[src/rtl/key_cond_pkg.sv]
// Shared constants and helpers for the pushbutton conditioning slice.
// Key levels are active-low: 0 means the button is held down.
package key_cond_pkg;

    localparam logic KEY_RELEASED = 1'b1;
    localparam logic KEY_PRESSED  = 1'b0;

    localparam int unsigned DEFAULT_DEBOUNCE_CYCLES = 1000000;
    localparam int unsigned SIM_DEBOUNCE_CYCLES     = 4;

    // Counter must be able to hold DEBOUNCE_CYCLES itself; never narrower than 1 bit.
    function automatic int unsigned cnt_width(input int unsigned cycles);
        int unsigned w;
        w = $clog2(cycles + 1);
        return (w < 1) ? 1 : w;
    endfunction

endpackage

[src/rtl/debounce_channel.sv]
// One pushbutton channel: 2-flop synchronizer, debounce counter, stable level,
// registered press/release strobes and, with KEY_CONDITIONER_TOGGLE_EN, a toggle latch.
module debounce_channel
    import key_cond_pkg::*;
#(
    parameter int unsigned DEBOUNCE_CYCLES = DEFAULT_DEBOUNCE_CYCLES
) (
    input  logic clk_i,
    input  logic rst_ni,
    input  logic key_i,
    output logic level_o,
    output logic press_o,
    output logic release_o,
    output logic toggle_o
);

    localparam int unsigned      CNT_W    = cnt_width(DEBOUNCE_CYCLES);
    localparam logic [CNT_W-1:0] CNT_LAST = CNT_W'(DEBOUNCE_CYCLES - 1);

    logic             sync1_q;
    logic             sync2_q;
    logic             stable_q;
    logic             stable_d;
    logic             stable_prev_q;
    logic [CNT_W-1:0] cnt_q;
    logic [CNT_W-1:0] cnt_d;
    logic             press_q;
    logic             press_d;
    logic             release_q;
    logic             release_d;

    always_ff @(posedge clk_i or negedge rst_ni) begin
        if (!rst_ni) begin
            sync1_q <= KEY_RELEASED;
            sync2_q <= KEY_RELEASED;
        end else begin
            sync1_q <= key_i;
            sync2_q <= sync1_q;
        end
    end

    // The edge that would bring the count to DEBOUNCE_CYCLES commits the new level instead.
    always_comb begin
        cnt_d    = cnt_q;
        stable_d = stable_q;
        if (sync2_q == stable_q) begin
            cnt_d = '0;
        end else if (cnt_q == CNT_LAST) begin
            stable_d = sync2_q;
            cnt_d    = '0;
        end else begin
            cnt_d = cnt_q + CNT_W'(1);
        end
    end

    always_comb begin
        press_d   = (stable_prev_q == KEY_RELEASED) && (stable_q == KEY_PRESSED);
        release_d = (stable_prev_q == KEY_PRESSED)  && (stable_q == KEY_RELEASED);
    end

    always_ff @(posedge clk_i or negedge rst_ni) begin
        if (!rst_ni) begin
            cnt_q         <= '0;
            stable_q      <= KEY_RELEASED;
            stable_prev_q <= KEY_RELEASED;
            press_q       <= 1'b0;
            release_q     <= 1'b0;
        end else begin
            cnt_q         <= cnt_d;
            stable_q      <= stable_d;
            stable_prev_q <= stable_q;
            press_q       <= press_d;
            release_q     <= release_d;
        end
    end

`ifdef KEY_CONDITIONER_TOGGLE_EN
    logic toggle_q;

    always_ff @(posedge clk_i or negedge rst_ni) begin
        if (!rst_ni) begin
            toggle_q <= 1'b0;
        end else if (press_d) begin
            toggle_q <= ~toggle_q;
        end
    end

    assign toggle_o = toggle_q;
`else
    assign toggle_o = 1'b0;
`endif

    assign level_o   = stable_q;
    assign press_o   = press_q;
    assign release_o = release_q;

endmodule

[src/rtl/key_conditioner.sv]
// DE2-115 pushbutton conditioner: NUM_KEYS independent debounce channels.
// Optional per-key toggle latches are built when KEY_CONDITIONER_TOGGLE_EN is defined.
module key_conditioner
    import key_cond_pkg::*;
#(
    parameter int unsigned NUM_KEYS        = 4,
    parameter int unsigned DEBOUNCE_CYCLES = DEFAULT_DEBOUNCE_CYCLES
) (
    input  logic                CLOCK_50,
    input  logic                RESET_N,
    input  logic [NUM_KEYS-1:0] KEY_IN,
    output logic [NUM_KEYS-1:0] KEY_OUT,
    output logic [NUM_KEYS-1:0] KEY_PRESS,
    output logic [NUM_KEYS-1:0] KEY_RELEASE,
    output logic [NUM_KEYS-1:0] KEY_TOGGLE
);

    for (genvar k = 0; k < NUM_KEYS; k++) begin : g_chan
        debounce_channel #(
            .DEBOUNCE_CYCLES(DEBOUNCE_CYCLES)
        ) u_chan (
            .clk_i    (CLOCK_50),
            .rst_ni   (RESET_N),
            .key_i    (KEY_IN[k]),
            .level_o  (KEY_OUT[k]),
            .press_o  (KEY_PRESS[k]),
            .release_o(KEY_RELEASE[k]),
            .toggle_o (KEY_TOGGLE[k])
        );
    end

endmodule

[config.mk]
export PLATFORM = asap7
export DESIGN_NAME = key_conditioner
export DESIGN_NICKNAME = d
export VERILOG_FILES = /design/src/rtl/key_cond_pkg.sv /design/src/rtl/debounce_channel.sv /design/src/rtl/key_conditioner.sv
export SDC_FILE = /design/constraint.sdc
export NUM_CORES = 1
export LEC_CHECK = 0
export ABC_AREA = 1
export BUFFER_PORTS_ARGS = -buffer_cell BUFx4_ASAP7_75t_R
export CORE_MARGIN = 1
export CORE_UTILIZATION = 55
export CORNER = BC
export CTS_CLUSTER_SIZE = 28
export DETAILED_ROUTE_END_ITERATION = 10
export HOLD_SLACK_MARGIN = 2.0
export MAX_ROUTING_LAYER = M5
export PLACE_DENSITY = 0.73
export SLEW_MARGIN = 0
export SYNTH_ARGS = -nofsm -noshare
export SYNTH_HDL_FRONTEND = slang
export SYNTH_SLANG_ARGS = --single-unit
[constraint.sdc]
# times in ps, capacitances in fF
create_clock -name CLOCK_50 -period 350 [get_ports CLOCK_50]
set_input_delay 17.5 -clock CLOCK_50 [delete_from_list [all_inputs] [get_ports CLOCK_50]]
set_output_delay 17.5 -clock CLOCK_50 [all_outputs]
set_load 1 [all_outputs]
==> flow_summary.json, run 1 <==
{
  "timing_max_transition_violations_final": 0,
  "syn2layout_area_growth_pct": 12.2,
  "vias_per_cell": 6.15,
  "post_cts_resized": 0,
  "pin_count": 22,
  "number_of_antenna_repair_diodes": 0,
  "cts_made_buffers": 9,
  "synth_largest_area_cell": "DFFASRHQNx1_ASAP7_75t_R",
  "netlist_instances": 621,
  "drv.max_cap_violation_count": 0,
  "drt_pre_antenna_iters": 4,
  "dpl.hpwl_um": 946,
  "max-slew-margin-rel": 0.348,
  "wl_per_cell_um": 1.52,
  "rsz_0062_raised_after_global_routing": "false",
  "timing.critical_path.from_type": "flop",
  "remaining_drc_errors": 0,
  "fp.dieArea_sq_um": 213,
  "detailroute.wirelength.m4_um": 74,
  "fraction_of_final_layout_cells_with_drive_strength_greater_than_1": 0.168,
  "gr-total-overflow": 0,
  "timing.clock.skew_ps": 3.77,
  "globalplace.congestion": 0.585,
  "worst_hold_path_type": "input pin to async pin",
  "clock_tree_from_tritoncts": "done",
  "proportion_of_synthesized_chip_area_in_sequential_cells": 0.452,
  "ws_path_type": "flop to flop",
  "num_rows": 46,
  "synthesis.area_per_instance_sq_um": 0.140,
  "worst_ir_drop_vdd_mv": 2.56,
  "fin_setup_tns_ps": 0,
  "cellPowerDensity_nw_per_um2": 5730,
  "clk_pin_slew_ps": 23,
  "fp.dieH_um": 14.6,
  "finish.utilization": 0.629,
  "die_w_um": 14.6,
  "postLayoutSetupSlackWorst_ps": 160,
  "totalWireLength_um": 1290,
  "initialDrtViolationCount": 78,
  "post_cts_setup_buffer_count": 0,
  "worst_pin_slew_ps": 208,
  "crit_path_end_kind": "flop",
  "global_route.usage.total": 0.103,
  "worst-path-max-fanout": 7,
  "core_area_sq_um": 156,
  "finalHoldViolations": 1,
  "arrival_ps": 227,
  "synth.top_cells.by_area": "DFFASRHQNx1_ASAP7_75t_R (45%), NOR2x1_ASAP7_75t_R (10%), NAND2x1_ASAP7_75t_R (8.0%)",
  "timing.hold.ws_ps": -1.59,
  "worst_skew_pair.late_latency_ps": 51,
  "via_count": 5211,
  "grt_pass1_wl_um": 2210,
  "pre_cts_ws_ps": 165,
  "number_of_buffers_between_clock_root_and_the_deepest_sink": 2,
  "share_of_the_synthesized_area_in_the_top_cell_type": 0.452,
  "yosysWarnings": 1,
  "clock.fmax_mhz": 5270,
  "power_mw": 0.561,
  "reg2reg_depth": 6,
  "start_util": 0.561,
  "data_required_time_of_the_worst_path_ps": 387,
  "timing.final.setup_violations": 0,
  "route.m3.wl_um": 693,
  "cts.htree.levels": 3,
  "cts.root.buffer_cell": "BUFx4_ASAP7_75t_R",
  "antenna_violating_nets_post_route": 0,
  "design.final.nets": 757,
  "clock_sink_count": 104,
  "p_leak_nw": 41.7,
  "violations": "negative hold slack",
  "placement.io_buffers": 17,
  "vias_in_the_first_global_route": 4976,
  "status": "finished with violations",
  "wl_m2_um": 494,
  "hold_buffers": 13,
  "synth.lib_cells_used.distinct": 26,
  "grt_max_degree": 88,
  "synth_seq_cells": 104,
  "layout_common_cells": "DFFASRHQNx1_ASAP7_75t_R (104), TIEHIx1_ASAP7_75t_R (104), NOR2x1_ASAP7_75t_R (103), INVx1_ASAP7_75t_R (88), NAND2x1_ASAP7_75t_R (80)",
  "netlist_area_sq_um": 87.2,
  "timing.final.crit_period_ps": 190,
  "min_period_over_period": 0.542
}
stage by stage:
step	std cells	instance area (sq um)
after floorplan	727	91.9
after CTS	845	97.6
after global placement	816	94.8
after global routing	848	97.8
after detailed placement	816	94.8
final	848	97.8
final cells by class:
| cell class | instances | area, sq um |
|---|---|---|
| inverter | 89 | 3.91 |
| tap | 92 | 2.68 |
| timing repair buffer | 34 | 2.99 |
| tie | 108 | 4.72 |
| clock inverter | 5 | 0.671 |
| sequential | 104 | 39.4 |
| clock buffer | 11 | 1.17 |
| multi-input combinational | 405 | 42.3 |
| fill | 806 | 57.8 |
worst max-delay path, cell delays in order, from the launching register on:
cell,delay [ps]
DFFASRHQNx1_ASAP7_75t_R,56
NOR2x2_ASAP7_75t_R,19
NAND2x2_ASAP7_75t_R,25
NOR2x2_ASAP7_75t_R,15
NAND2x2_ASAP7_75t_R,15
OAI21x1_ASAP7_75t_R,27
AOI21x1_ASAP7_75t_R,16
kinds of logic (layout without fill, tap and decap cells):
kind of cell	Yosys count	in the layout	synth area share
AND/OR/NAND/NOR	303	303	0.355
buffers and inverters	110	139	0.0625
flip-flops	104	104	0.452
AO/OA/AOI/OAI	94	94	0.115
XOR/XNOR	8	8	0.0147
other	2	108	0.00100
per-layer routing:
| layer | GRT usage | part of all wire | vias to the layer above |
|---|---|---|---|
| M1 | - | - | 2076 |
| M6 | - | 0 | 0 |
| M3 | 0.171 | 0.54 | 172 |
| M2 | 0.172 | 0.38 | 2938 |
| M7 | - | 0 | - |
| M4 | 0.0224 | 0.058 | 25 |
| M5 | 0.0177 | 0.017 | 0 |
registers in the layout, summed over array words and instances (netlist names):
register                     count
g_chan.u_chan.cnt_q             80
g_chan.u_chan.level_o            4
g_chan.u_chan.press_o            4
g_chan.u_chan.release_o          4
g_chan.u_chan.stable_prev_q      4
g_chan.u_chan.sync1_q            4
g_chan.u_chan.sync2_q            4
final timing paths:
check | from | endpoint | slack, ps
worst min-delay path | RESET_N | g_chan[2].u_chan.cnt_q[13] | -2
min in group CLOCK_50 | KEY_IN[2] | g_chan[2].u_chan.sync1_q | 6
worst min register to register | g_chan[3].u_chan.sync1_q | g_chan[3].u_chan.sync2_q | 31
worst max-delay path | g_chan[1].u_chan.cnt_q[0] | g_chan[1].u_chan.cnt_q[16] | 160
max in group asynchronous | RESET_N | g_chan[2].u_chan.cnt_q[19] | 253
worst max register to register | g_chan[1].u_chan.cnt_q[0] | g_chan[1].u_chan.cnt_q[16] | 160
Yosys cell counts:
| cell | n |
|---|---|
| DFFASRHQNx1_ASAP7_75t_R | 104 |
| NOR2x1_ASAP7_75t_R | 103 |
| INVx1_ASAP7_75t_R | 88 |
| NAND2x1_ASAP7_75t_R | 80 |
| AOI21x1_ASAP7_75t_R | 29 |
| AND3x1_ASAP7_75t_R | 28 |
| NAND3x1_ASAP7_75t_R | 24 |
| AO21x1_ASAP7_75t_R | 23 |
| OAI21x1_ASAP7_75t_R | 22 |
| AND2x2_ASAP7_75t_R | 21 |
| BUFx2_ASAP7_75t_R | 20 |
| OA21x2_ASAP7_75t_R | 19 |
| NOR3x1_ASAP7_75t_R | 17 |
| NAND2x2_ASAP7_75t_R | 11 |
| NOR2x2_ASAP7_75t_R | 10 |
| XOR2x2_ASAP7_75t_R | 6 |
| OR2x2_ASAP7_75t_R | 5 |
| AND4x1_ASAP7_75t_R | 2 |
| XNOR2x2_ASAP7_75t_R | 2 |
| BUFx3_ASAP7_75t_R | 1 |
| INVx2_ASAP7_75t_R | 1 |
| NAND3x2_ASAP7_75t_R | 1 |
| OA211x2_ASAP7_75t_R | 1 |
| OR4x1_ASAP7_75t_R | 1 |
| TIEHIx1_ASAP7_75t_R | 1 |
| TIELOx1_ASAP7_75t_R | 1 |
power by group:
group	internal (mW)	switching [mW]	leakage, nW
registers	0.261	0.00581	10.6
logic	0.0143	0.0356	29.9
clock network	0.0890	0.155	1.24
total	0.364	0.197	41.7
Power figures use the tool's default switching activity.
==> run 2: changes to the inputs <==
clock period = 180 ps   (was 350 ps; I/O delays follow)
==> flow_summary.json, run 2 (synthesis results as in run 1) <==
{
  "status": "finished clean",
  "timing.critical_path.buf_inv": 0,
  "r2r-start": "g_chan[3].u_chan.cnt_q[1]",
  "clock_tree_from_tritoncts": "done",
  "totalWireLength_um": 1350,
  "reg2reg_depth": 6,
  "start_util": 0.561,
  "data_required_time_of_the_worst_path_ps": 215,
  "finish.utilization": 0.669,
  "largest_reg_flops": 80,
  "top_layer": "M5",
  "via_count": 5561,
  "die_w_um": 14.6,
  "min_period_over_period": 0.978,
  "timing.clock.skew_ps": 3.76,
  "pre_cts_ws_ps": 3.25,
  "rr_endpoint": "g_chan[3].u_chan.cnt_q[16]",
  "fillers": 821,
  "arrival_ps": 211,
  "dpl.hpwl_um": 1030,
  "core_area_sq_um": 156,
  "wl_m2_um": 526,
  "share_seq_of_total_power": 0.456,
  "fp.dieH_um": 14.6,
  "top_register": "g_chan.u_chan.cnt_q",
  "antenna_violating_nets_post_route": 0,
  "clock_power_share": 0.441,
  "number_of_buffers_between_clock_root_and_the_deepest_sink": 2,
  "globalplace.congestion": 0.579,
  "multi_input_comb_area_sq_um": 42.3,
  "drt_pre_antenna_iters": 3,
  "wl_per_cell_um": 1.47,
  "num_rows": 46,
  "worst_skew_pair.late_latency_ps": 50,
  "remaining_drc_errors": 0,
  "cts_made_buffers": 9,
  "ws_path_type": "flop to flop",
  "ff2ff_setup_slack_ps": 4,
  "slowest_stage": "DFFASRHQNx1_ASAP7_75t_R",
  "crit_path_max_incr_delay_ps": 53,
  "timing.critical_path.from_type": "flop",
  "placed_area_sq_um": 99.4,
  "cts.root.buffer_cell": "BUFx4_ASAP7_75t_R",
  "timing.final.crit_period_ps": 176,
  "clk_pin_slew_ps": 24,
  "fp.dieArea_sq_um": 213,
  "p_leak_nw": 50.9,
  "crit_path_end_kind": "flop",
  "cts.htree.levels": 3,
  "number_of_antenna_repair_diodes": 0,
  "global_route.usage.total": 0.107,
  "clock_sink_count": 104,
  "initialDrtViolationCount": 65,
  "drv.max_cap_violation_count": 0,
  "route.m3.wl_um": 727,
  "timing_max_transition_violations_final": 0,
  "syn2layout_area_growth_pct": 19.3,
  "clock.fmax_mhz": 5680,
  "crit_path_cell_trace": "NOR2x2 -> NAND2x2 -> NOR2x2 -> NAND2x2 -> OAI21x1 -> AOI21x1",
  "vias_per_cell": 6.07,
  "grt_pass1_wl_um": 2320,
  "layout.cell_area.non_filler_sq_um": 104,
  "gr-total-overflow": 0,
  "min-delay-start": "KEY_IN[1]",
  "cellInternalPower_mw": 0.757,
  "power.switching_mw": 0.375,
  "max-slew-margin-rel": 0.736,
  "fraction_of_final_layout_cells_with_drive_strength_greater_than_1": 0.238,
  "placement.io_buffers": 17,
  "finalHoldViolations": 0,
  "depth_of_the_worst_hold_timing_path": 5,
  "holdPathEnd": "g_chan[1].u_chan.sync1_q",
  "layout_common_cells": "DFFASRHQNx1_ASAP7_75t_R (104), TIEHIx1_ASAP7_75t_R (104), NOR2x1_ASAP7_75t_R (103), INVx1_ASAP7_75t_R (88), NAND2x1_ASAP7_75t_R (79)",
  "timing.final.setup_violations": 0,
  "worst-path-max-fanout": 8,
  "grt_max_degree": 26,
  "design.final.nets": 825,
  "pin_count": 22,
  "rsz_0062_raised_after_global_routing": "true",
  "seqCellArea_sq_um": 39.4,
  "cellPowerDensity_nw_per_um2": 10900,
  "postLayoutSetupSlackWorst_ps": 3.91,
  "vias_in_the_first_global_route": 5279,
  "worst_pin_slew_ps": 84.4,
  "path_delay_family": "simple AND/OR/NAND/NOR gates",
  "worst_ir_drop_vdd_mv": 5.49,
  "power.switching_fraction": 0.331,
  "combinationalPowerShare": 0.103,
  "detailroute.wirelength.m4_um": 74,
  "worst_hold_path_type": "input pin to flop"
}
-- run 2: cell count changes in the layout (fill, tap and decap cells not counted), sizes merged --
cell     previous run  this run
BUF                45       115
CKINVDC             1         0
INV                93        92
-- run 2: through the flow --
step / hold WS, ps / std cells / setup TNS (ps) / power (mW)
6_report: 8.17 / 916 / 0 / 1.13
5_1_grt: 6.81 / 916 / -0.461 / 1.17
4_1_cts: 6.36 / 903 / 0 / 1.13
3_5_place_dp: 15.3 / 866 / 0 / 0.631
3_3_place_gp: 15.3 / 866 / 0 / 0.631
2_1_floorplan: -16.8 / 727 / 0 / 0.598
-- run 2: repair_timing --
| action | 4_1_cts | 5_1_grt |
|---|---|---|
| pin swaps | 2 | 6 |
| gates resized for setup | 0 | 1 |
| setup buffers | 1 | 13 |
| hold endpoints to repair | 96 | 0 |
| hold buffers | 20 | 0 |
| endpoints found under the setup margin | 5 | 28 |
-- run 2: final cells by class --
class | count | share of cell area
Inverter | 89 | 0.0376
Clock inverter | 3 | 0.00266
Multi-Input combinational cell | 405 | 0.407
Timing Repair Buffer | 102 | 0.0887
Tie cell | 108 | 0.0454
Tap cell | 92 | 0.0258
Clock buffer | 13 | 0.0142
Sequential cell | 104 | 0.379
-- run 2: how the worst max path moves through the flow --
| stage | slack, ps | to | startpoint | cells after the start |
|---|---|---|---|---|
| global route | -0.4 | g_chan[1].u_chan.cnt_q[16] | g_chan[1].u_chan.cnt_q[7] | 7 |
| CTS | 0.07 | g_chan[0].u_chan.cnt_q[18] | g_chan[0].u_chan.cnt_q[1] | 6 |
| global placement | 7 | g_chan[2].u_chan.cnt_q[19] | g_chan[2].u_chan.cnt_q[0] | 6 |
| finish | 4 | g_chan[3].u_chan.cnt_q[16] | g_chan[3].u_chan.cnt_q[1] | 6 |
| detailed placement | 3 | g_chan[2].u_chan.cnt_q[6] | g_chan[2].u_chan.cnt_q[0] | 6 |
| floorplan | 6 | g_chan[3].u_chan.cnt_q[16] | g_chan[3].u_chan.cnt_q[0] | 6 |
-- run 2: power groups by stage --
stage	registers (mW)	clock network [mW]	logic (mW)
finish	0.517	0.499	0.116
CTS	0.517	0.507	0.108
global placement	0.534	0	0.0966
detailed placement	0.534	0	0.0973
global route	0.517	0.527	0.123
floorplan	0.534	0	0.0639
-- run 2: worst min-delay path: cells and delay by family --
kind,cells,cell delay [ps]
buffers and inverters,5,63
-- run 2: per-layer routing --
metal | GRT usage | vias to the layer above
M1 | - | 2212
M2 | 0.181 | 3168
M3 | 0.179 | 161
M4 | 0.0185 | 20
M5 | 0.0181 | 0
M6 | - | 0
M7 | - | -
